===== src/rtl/pulse_conditioner.sv =====
// Input conditioning ahead of the decade down-counter: synchronizes btn_in/run_in,
// debounces the button into single-cycle pulses. Define AUTOREPEAT_EN for hold-to-repeat pulses.
module pulse_conditioner #(
  parameter int DEBOUNCE_CYCLES = 4,
  parameter int REPEAT_CYCLES   = 8
) (
  input  logic clk,
  input  logic clear,
  input  logic btn_in,
  input  logic run_in,
  output logic pulse_out,
  output logic en_out,
  output logic pressed
);

  if (DEBOUNCE_CYCLES < 2 || DEBOUNCE_CYCLES > 255) begin : g_bad_debounce
    $error("DEBOUNCE_CYCLES must be in 2..255");
  end
  if (REPEAT_CYCLES < 2 || REPEAT_CYCLES > 255) begin : g_bad_repeat
    $error("REPEAT_CYCLES must be in 2..255");
  end

  typedef enum logic [1:0] {
    IDLE         = 2'd0,
    CONFIRM_HIGH = 2'd1,
    HELD         = 2'd2,
    CONFIRM_LOW  = 2'd3
  } state_t;

  localparam logic [7:0] DEB_LAST = 8'(DEBOUNCE_CYCLES - 1);

  state_t     state, state_nxt;
  logic       btn_s1, btn_s2, run_s1;
  logic [7:0] cnt, cnt_nxt;
  logic       pulse_nxt, pressed_nxt;

  // en_out is the second synchronizer flop of run_in itself.
  always_ff @(posedge clk or posedge clear) begin
    if (clear) begin
      btn_s1 <= 1'b0;
      btn_s2 <= 1'b0;
      run_s1 <= 1'b0;
      en_out <= 1'b0;
    end else begin
      btn_s1 <= btn_in;
      btn_s2 <= btn_s1;
      run_s1 <= run_in;
      en_out <= run_s1;
    end
  end

  always_ff @(posedge clk or posedge clear) begin
    if (clear) begin
      state     <= IDLE;
      cnt       <= 8'd0;
      pulse_out <= 1'b0;
      pressed   <= 1'b0;
    end else begin
      state     <= state_nxt;
      cnt       <= cnt_nxt;
      pulse_out <= pulse_nxt;
      pressed   <= pressed_nxt;
    end
  end

`ifdef AUTOREPEAT_EN
  localparam logic [7:0] REP_LAST = 8'(REPEAT_CYCLES - 1);
  logic [7:0] rep, rep_nxt;
  logic       rep_fire;

  always_ff @(posedge clk or posedge clear) begin
    if (clear) rep <= 8'd0;
    else       rep <= rep_nxt;
  end

  // The period only runs while the FSM stays in HELD; any exit or re-entry restarts it.
  always_comb begin
    rep_nxt  = 8'd0;
    rep_fire = 1'b0;
    if (state == HELD && state_nxt == HELD) begin
      if (rep == REP_LAST) rep_fire = 1'b1;
      else                 rep_nxt  = rep + 8'd1;
    end
  end
`else
  logic rep_fire;
  assign rep_fire = 1'b0;
`endif

  // Within a CONFIRM state the btn_s2 abort/return branch is tested before the terminal count.
  always_comb begin
    state_nxt = state;
    cnt_nxt   = cnt;
    pulse_nxt = 1'b0;
    case (state)
      IDLE: begin
        if (btn_s2) begin
          state_nxt = CONFIRM_HIGH;
          cnt_nxt   = 8'd0;
        end
      end
      CONFIRM_HIGH: begin
        if (!btn_s2) begin
          state_nxt = IDLE;
          cnt_nxt   = 8'd0;
        end else if (cnt == DEB_LAST) begin
          state_nxt = HELD;
          cnt_nxt   = 8'd0;
          pulse_nxt = 1'b1;
        end else begin
          cnt_nxt = cnt + 8'd1;
        end
      end
      HELD: begin
        if (!btn_s2) begin
          state_nxt = CONFIRM_LOW;
          cnt_nxt   = 8'd0;
        end
      end
      CONFIRM_LOW: begin
        if (btn_s2) begin
          state_nxt = HELD;
          cnt_nxt   = 8'd0;
        end else if (cnt == DEB_LAST) begin
          state_nxt = IDLE;
          cnt_nxt   = 8'd0;
        end else begin
          cnt_nxt = cnt + 8'd1;
        end
      end
      default: begin
        state_nxt = IDLE;
        cnt_nxt   = 8'd0;
      end
    endcase
    if (rep_fire) pulse_nxt = 1'b1;
    pressed_nxt = (state_nxt == HELD) || (state_nxt == CONFIRM_LOW);
  end

endmodule


===== config.mk =====
export PLATFORM = asap7
export DESIGN_NAME = pulse_conditioner
export DESIGN_NICKNAME = d
export VERILOG_FILES = /design/src/rtl/pulse_conditioner.sv
export SDC_FILE = /design/constraint.sdc
export NUM_CORES = 1
export LEC_CHECK = 0
export BUFFER_PORTS_ARGS = -buffer_cell BUFx2_ASAP7_75t_R
export CORE_ASPECT_RATIO = 0.9
export CORE_MARGIN = 1
export CORE_UTILIZATION = 50
export CORNER = BC
export DETAILED_ROUTE_END_ITERATION = 6
export GPL_ROUTABILITY_DRIVEN = 0
export PLACE_DENSITY = 0.7
export SYNTH_ARGS = -nofsm -noshare
export SYNTH_HDL_FRONTEND = slang
export SYNTH_SLANG_ARGS = --single-unit

===== constraint.sdc =====
# times in ps, capacitances in fF
create_clock -name clk -period 435 [get_ports clk]
set_input_delay 0 -clock clk [delete_from_list [all_inputs] [get_ports clk]]
set_output_delay 0 -clock clk [all_outputs]
set_load 5 [all_outputs]

==> results of run 1 <==
## kinds of logic after synthesis
kind of cell | count (synthesis) | synth area share, %
simple gates | 35 | 30.1
flops | 15 | 51.3
buf+inv | 15 | 5.92
compound gates | 7 | 7.89
xor+xnor | 3 | 4.34
other cells | 1 | 0.395
## worst max-delay path, stage by stage (launching register included)
cell and delay, ps:
DFFASRHQNx1 60, OR4x2 45, NOR2x1 12, AND5x1 30
AO21x2 13
## sequential cells by signal, indices dropped and copies added (netlist names)
signal,flops
state,1
btn_s1,1
btn_s2,1
cnt,8
run_s1,1
pressed,1
pulse_out,1
en_out,1
## routing by layer
metal	routed length, µm	part of all wire [%]	vias to the layer above	global-route usage (%)
M4	16	9.6	8	1.73
M7	0	0	-	0
M5	5	3.0	0	1.91
M6	0	0	0	0
M2	63	38	409	10.2
M1	-	-	309	-
M3	82	49	41	9.60
## layout by cell type (no fill, tap or decap)
cell type	Yosys	final
XOR2x2	1	1
DFFASRHQNx1	15	15
AND3x1	7	7
NAND3x1	1	1
AO32x1	2	2
OR4x1	1	1
XNOR2x2	2	2
BUFx2	0	19
AND4x1	5	5
AND2x2	3	3
BUFx12	0	1
AO21x1	1	1
NAND2x1	3	3
AND2x4	1	1
AO31x2	1	1
OA21x2	1	1
OR3x1	7	7
OR4x2	1	1
AND5x1	1	1
OA211x2	1	1
INVx1	15	15
TIEHIx1	1	15
AO21x2	1	1
OR2x2	1	1
NOR2x1	4	4
## power groups by stage
stage	Clock, mW	Sequential [mW]	Combinational (mW)
after floorplan	0	0.0597	0.0540
after global placement	0	0.0612	0.0605
after detailed placement	0	0.0614	0.0605
after CTS	0.0426	0.0602	0.0623
after global routing	0.0443	0.0609	0.0646
final	0.0420	0.0602	0.0624
## timing repair
| item | CTS | global route |
|---|---|---|
| hold buffers | 9 | 1 |
| hold endpoints to repair | 17 | 1 |
| setup endpoints to repair | 0 | 0 |
## cell type report
cell class              count  area, µm²
multi-input cells          45       4.69
well taps                  32      0.933
tie cells                  15      0.656
fillers                   112       6.98
flip-flops and latches     15       5.69
repair buffers             16       1.17
clock buffers               4      0.452
inverters                  15      0.656
## stage by stage
stage	hold slack [ps]	cells	util (%)	setup WS, ps	area, µm²
6_report	7.50	142	67.1	261	14.2
5_1_grt	9.87	142	67.1	257	14.2
4_1_cts	0.0294	141	66.8	262	14.2
3_5_place_dp	1.33	128	61.5	266	13.1
3_3_place_gp	1.04	128	61.5	267	13.1
2_1_floorplan	-9.97	90	-	270	11.7
## worst paths after layout
| check | slack, ps | start | depth (start not counted) | end |
|---|---|---|---|---|
| worst max register to register | 261 | cnt[0] | 4 | cnt[7] |
| worst min-delay path | 7 | clear | 4 | run_s1 |
| worst min register to register | 31 | run_s1 | 1 | en_out |
| max in group asynchronous | 410 | clear | 4 | cnt[5] |
| min in group clk | 12 | run_in | 5 | run_s1 |
| worst max-delay path | 261 | cnt[0] | 4 | cnt[7] |
## cell usage after synthesis (all sizes together)
cell type,number
AO21,2
AND3,7
AO32,2
AND5,1
AND2,4
OR4,2
OA21,1
XNOR2,2
INV,15
TIEHI,1
OA211,1
OR3,7
OR2,1
NOR2,4
AND4,5
DFFASRHQN,15
NAND3,1
AO31,1
NAND2,3
XOR2,1
==> results.toml, run 1 <==
[clock_tree]
cts_root_buf = "BUFx2"
cts_max_level = 1
post_cts_resized = 0
postCtsSetupRepairBufs = 0
cts_tree = "done"
cts_inserted_buffers = 3
cts_sinks = 15
clk_pin_slew_ps = 21
insertion_delay_ps = 32
clk_path_buf_depth = 2

[logic_synthesis]
syn_inst = 76
ys_seq_area_share_pct = 51.3
syn_area_per_cell_um2 = 0.146
yosysUniqueCellTypes = 23
netlist.area_leader.share_pct = 51.3
ys_ff_latch = 15
yosysWarningCount = 1
yosysTopAreaCell = "DFFASRHQNx1"
synthTopCellsByArea = "DFFASRHQNx1 (51%), INVx1 (5.9%), AND3x1 (5.5%)"
synth_area_um2 = 11.1

[floorplanning]
io_pins = 7
die_x_um = 6.96
coreArea_um2 = 21.2
start_util_pct = 52.2
fp.dieH_um = 6.47
die-area_um2 = 45.0
num_rows = 16

[power]
power_mw = 0.165
intPower_mw = 0.104
swShare_pct = 36.8
p_seq_share_pct = 36.6
max-vdd-ir-drop_uv = 3590
p_leak_nw = 6.71
power_per_cell_area_nw_per_um2 = 11600
combPwrFrac_pct = 37.9
clkPwrFrac_pct = 25.5
p_switching_mw = 0.0605

[hold_path]
hold_class = "input port to async pin"

[detailed_routing]
avgViaCountPerCell = 5.40
routed_wl_um = 167
drc_errors = 0
drt-pass1-iter-count = 2
vias = 767
drt_iter0_drc = 13
postRouteAntennaNets = 0
avgRoutedWirePerCell_um = 1.18

[layout]
diodes = 0
drive_gt1_share_pct = 30.0
area_growth_pct = 28.6
nNetsFinal = 115

[place]
hpwl_um = 119
port_buffers = 6

[sta]
min_period_ps = 174
slew_headroom_pct = 72.4
hold_viol = 0
slew_viol_final = 0
rsz0062_at_grt = "no"
worstMarginPinSlew_ps = 88.4
max_freq_ghz = 5.73
finalCritPeriodShare_pct = 40.1
final.setup.tns_ps = 0
setup_viol = 0
skew_ps = 2.49

[run_status]
outcome = "complete, no violations"

[grt]
grt_pass1_vias = 690
grt_usage_pct = 4.78
grt_pass1_wl_um = 275
grt_overflow = 0
grt_max_degree = 16

[setup_path]
worstPathMaxFanout = 7
path_class = "flop to flop"
start_kind = "flop"
crit_path_end_kind = "flop"
required_ps = 454
worst_ep_arrival_time_ps = 194

[job]
drv_cap = 0
Note: power is estimated with default switching activity, not from simulation.
==> inputs of run 2 (changes only) <==
==> constraint.sdc (replaced) <==
# times in ps, capacitances in fF
create_clock -name clk -period 179 [get_ports clk]
set_input_delay 0 -clock clk [delete_from_list [all_inputs] [get_ports clk]]
set_output_delay 0 -clock clk [all_outputs]
set_load 5 [all_outputs]
==> results.toml, run 2 (synthesis results as in run 1) <==
[layout]
layoutNonFillerInstCount = 147
area_growth_pct = 32.5
final_common_cell = "BUFx2"
drive_gt1_share_pct = 33.0
utilization_pct = 69.2
top_register = "cnt"
diodes = 0
largest_register_ffs = 8
layout_common_cells = "BUFx2 (19), INVx1 (15), DFFASRHQNx1 (15), TIEHIx1 (15)"
num-fill-cells = 120
nNetsFinal = 120

[floorplanning]
io_pins = 7
fp.dieH_um = 6.47
coreArea_um2 = 21.2
num_rows = 16
die_x_um = 6.96
die-area_um2 = 45.0
start_util_pct = 52.2

[power]
max-vdd-ir-drop_uv = 11900
power_mw = 0.418
clkPwrFrac_pct = 24.3
p_leak_nw = 7.22
intPower_mw = 0.268
p_seq_share_pct = 31.2
power_per_cell_area_nw_per_um2 = 28500
p_switching_mw = 0.151
swShare_pct = 36.0
combPwrFrac_pct = 44.5

[setup_path]
reg2reg_depth = 4
crit_chain = "XOR2x2 > AND2x4 > AND5x1 > AO21x2"
worstPathMaxFanout = 9
reg2reg_to = "cnt[7]"
rr_startpoint = "pressed"
start_kind = "flop"
path_class = "flop to flop"
crit_path_end_kind = "flop"
crit_family = "flip-flops"
critPathBufInv = 0
rrSetupSlack_ps = 15
max_stage_delay_ps = 54
worst_ep_arrival_time_ps = 184
required_ps = 199
cpMaxStageDelayCell = "DFFASRHQNx1"

[place]
dpl.cell_count = 133
hpwl_um = 123
port_buffers = 6

[detailed_routing]
routed_wl_um = 175
drt-pass1-iter-count = 3
wl_m3_um = 90
postRouteAntennaNets = 0
wl_m2_um = 69
avgRoutedWirePerCell_um = 1.19
drc_errors = 0
avgViaCountPerCell = 5.20
wl_m4_um = 9
vias = 764
drt_iter0_drc = 21

[sta]
final.setup.tns_ps = 0
hold_viol = 0
slew_headroom_pct = 71.9
finalCritPeriodShare_pct = 91.6
slew_viol_final = 0
setup_viol = 0
min_period_ps = 164
worstMarginPinSlew_ps = 90.0
rsz0062_at_grt = "no"
hold_ws_ps = 8.39
max_freq_ghz = 6.10
skew_ps = 2.06

[clock_tree]
postCtsSetupRepairBufs = 0
cts_max_level = 1
clk_pin_slew_ps = 20
clk_path_buf_depth = 2
cts_root_buf = "BUFx2"
post_cts_resized = 0
cts_tree = "done"
insertion_delay_ps = 32
cts_inserted_buffers = 3
cts_sinks = 15
hold_buffers = 9

[grt]
grt_pass1_vias = 709
grt_pass1_wl_um = 305
use_m2_pct = 12.3
use_m3_pct = 10.2
grt_usage_pct = 5.48
gr-max-usage-layer = "M2"
grt_overflow = 0
gr-usage-m4_pct = 2.09
grt_max_degree = 16

[job]
drv_cap = 0

[hold_path]
hold_class = "input port to async pin"

[run_status]
outcome = "complete, no violations"
[run 2: per-stage QoR]
| stage | instance area [µm²] | setup slack (ps) |
|---|---|---|
| finish | 14.7 | 15.0 |
| global route | 14.7 | 11.1 |
| CTS | 14.6 | 15.3 |
| detailed placement | 13.5 | 18.6 |
| global placement | 13.5 | 20.6 |
| floorplan | 11.7 | 14.5 |
[run 2: power by group through the flow]
stage	clock [mW]	sequential (mW)	combinational [mW]
global placement	0	0.133	0.181
global route	0.108	0.132	0.195
detailed placement	0	0.134	0.181
floorplan	0	0.145	0.131
CTS	0.104	0.131	0.186
finish	0.102	0.130	0.186
[run 2: layout make-up]
class                      instances  area, µm²  share of cell area [%]
sequential                        15       5.69                    38.7
timing repair buffer              21       1.60                    10.9
multi-input combinational         45       4.69                    32.0
inverter                          15      0.656                    4.47
clock buffer                       4      0.452                    3.08
tie                               15      0.656                    4.47
tap                               32      0.933                    6.36
[run 2: worst max path at each step]
| stage | cells past startpoint | start | end | slack, ps |
|---|---|---|---|---|
| floorplan | 4 | cnt[0] | cnt[7] | 14 |
| global placement | 4 | pressed | cnt[7] | 21 |
| detailed placement | 4 | pressed | cnt[7] | 19 |
| CTS | 4 | pressed | cnt[7] | 15 |
| global route | 4 | pressed | cnt[7] | 11 |
| finish | 4 | pressed | cnt[7] | 15 |
[run 2: worst min-delay path: stages]
cell and delay (ps):
BUFx2 10, BUFx2 12, BUFx2 12, INVx1 34
[run 2: per-layer routing]
layer | part of all wire [%] | vias to the layer above
M7 | 0 | -
M2 | 39 | 417
M3 | 51 | 21
M1 | - | 319
M5 | 2.9 | 0
M4 | 5.1 | 7
M6 | 0 | 0
==> inputs of run 3 (changes only) <==
--- a/config.mk
+++ b/config.mk
@@ -8,11 +8,11 @@
 export BUFFER_PORTS_ARGS = -buffer_cell BUFx2_ASAP7_75t_R
 export CORE_ASPECT_RATIO = 0.9
 export CORE_MARGIN = 1
-export CORE_UTILIZATION = 50
+export CORE_UTILIZATION = 55
 export CORNER = BC
 export DETAILED_ROUTE_END_ITERATION = 6
 export GPL_ROUTABILITY_DRIVEN = 0
-export PLACE_DENSITY = 0.7
+export PLACE_DENSITY = 0.76
 export SYNTH_ARGS = -nofsm -noshare
 export SYNTH_HDL_FRONTEND = slang
 export SYNTH_SLANG_ARGS = --single-unit
==> results.toml, run 3 (synthesis results as in run 1) <==
[setup_path]
crit_path_start = "btn_s2"
rrSetupSlack_ps = 11
required_ps = 199
rr_startpoint = "btn_s2"
path_class = "flop to flop"
reg2reg_to = "cnt[7]"
worst_ep_arrival_time_ps = 188
start_kind = "flop"
crit_path_end_kind = "flop"
reg2reg_depth = 4
worstPathMaxFanout = 9

[layout]
num-fill-cells = 92
layout_common_cells = "BUFx2 (19), INVx1 (15), DFFASRHQNx1 (15), TIEHIx1 (15)"
top_register = "cnt"
nNetsFinal = 119
layoutNonFillerInstCount = 144
final_common_cell = "BUFx2"
diodes = 0
drive_gt1_share_pct = 32.5
largest_register_ffs = 8
area_growth_pct = 31.2

[detailed_routing]
postRouteAntennaNets = 0
avgViaCountPerCell = 5.51
drt_iter0_drc = 5
drc_errors = 0
vias = 793
avgRoutedWirePerCell_um = 1.31
drt-pass1-iter-count = 2
routed_wl_um = 188

[hold_path]
hold_class = "input port to async pin"

[sta]
rsz0062_at_grt = "no"
worstMarginPinSlew_ps = 90.1
min_period_ps = 168
slew_viol_final = 0
hold_viol = 0
finalCritPeriodShare_pct = 93.9
slew_headroom_pct = 71.8
max_freq_ghz = 5.95
setup_viol = 0
skew_ps = 2.36
final.setup.tns_ps = 0

[clock_tree]
hold_buffers = 10
cts_root_buf = "BUFx2"
cts_sinks = 15
cts_max_level = 1
insertion_delay_ps = 32
post_cts_resized = 0
postCtsSetupRepairBufs = 0
clk_path_buf_depth = 2
cts_inserted_buffers = 3
clk_pin_slew_ps = 20
cts_tree = "done"

[place]
port_buffers = 6
dpl.cell_count = 130
hpwl_um = 134

[power]
p_leak_nw = 7.16
max-vdd-ir-drop_uv = 10500
power_per_cell_area_nw_per_um2 = 28900
power_mw = 0.420

[floorplanning]
io_pins = 7
start_util_pct = 58.2
fp.dieH_um = 6.26
die_x_um = 6.73
num_rows = 15
coreArea_um2 = 19.0
die-area_um2 = 42.1

[grt]
grt_pass1_wl_um = 314
grt_overflow = 0
grt_pass1_vias = 753
grt_usage_pct = 6.39
grt_max_degree = 16

[run_status]
outcome = "complete, no violations"

[job]
drv_cap = 0
[run 3: cell count changes in the layout (fill, tap and decap cells not counted)]
| cell | previous run | this run |
|---|---|---|
| BUFx3 | 5 | 4 |
[run 3: metrics by stage]
stage / hold WS [ps] / util (%) / setup slack, ps / area, µm²
after floorplan: -9.97 / - / 14.5 / 11.7
after global placement: 1.05 / 70.2 / 17.5 / 13.4
after detailed placement: 1.10 / 70.2 / 15.1 / 13.4
after CTS: 8.14 / 76.4 / 11.5 / 14.5
after global routing: 11.4 / 76.4 / 8.27 / 14.5
final: 9.63 / 76.4 / 10.9 / 14.5
[run 3: worst max-delay path: stages (launching register included)]
cell and delay (ps):
DFFASRHQNx1 55, XOR2x2 36, AND2x4 20, AND5x1 30
AO21x2 13
[run 3: per-layer routing]
layer / part of all wire (%) / track usage [%] / vias to the layer above / wire, µm
M1: - / - / 317 / -
M2: 35 / 12.0 / 427 / 66
M3: 52 / 13.5 / 40 / 97
M4: 6.9 / 2.19 / 9 / 13
M5: 5.3 / 3.65 / 0 / 10
M6: 0 / 0 / 0 / 0
M7: 0 / 0 / - / 0
[run 3: layout make-up]
class	count	area (µm²)	area share [%]
Tap cell	30	0.875	6.02
Clock buffer	4	0.452	3.11
Inverter	15	0.656	4.51
Sequential cell	15	5.69	39.1
Multi-Input combinational cell	45	4.69	32.3
Tie cell	15	0.656	4.51
Timing Repair Buffer	20	1.52	10.4
[run 3: worst max-delay path by stage]
stage | end | slack, ps | cells after the start
3_5_place_dp | cnt[7] | 15 | 4
5_1_grt | cnt[7] | 8 | 4
2_1_floorplan | cnt[7] | 14 | 4
3_3_place_gp | cnt[7] | 18 | 4
4_1_cts | cnt[7] | 12 | 4
6_report | cnt[7] | 11 | 4
[run 3: where the power goes]
group,internal (mW),switching [mW],total [mW]
registers,0.116,0.0147,0.131
clock network,0.0602,0.0422,0.102
logic,0.0909,0.0960,0.187
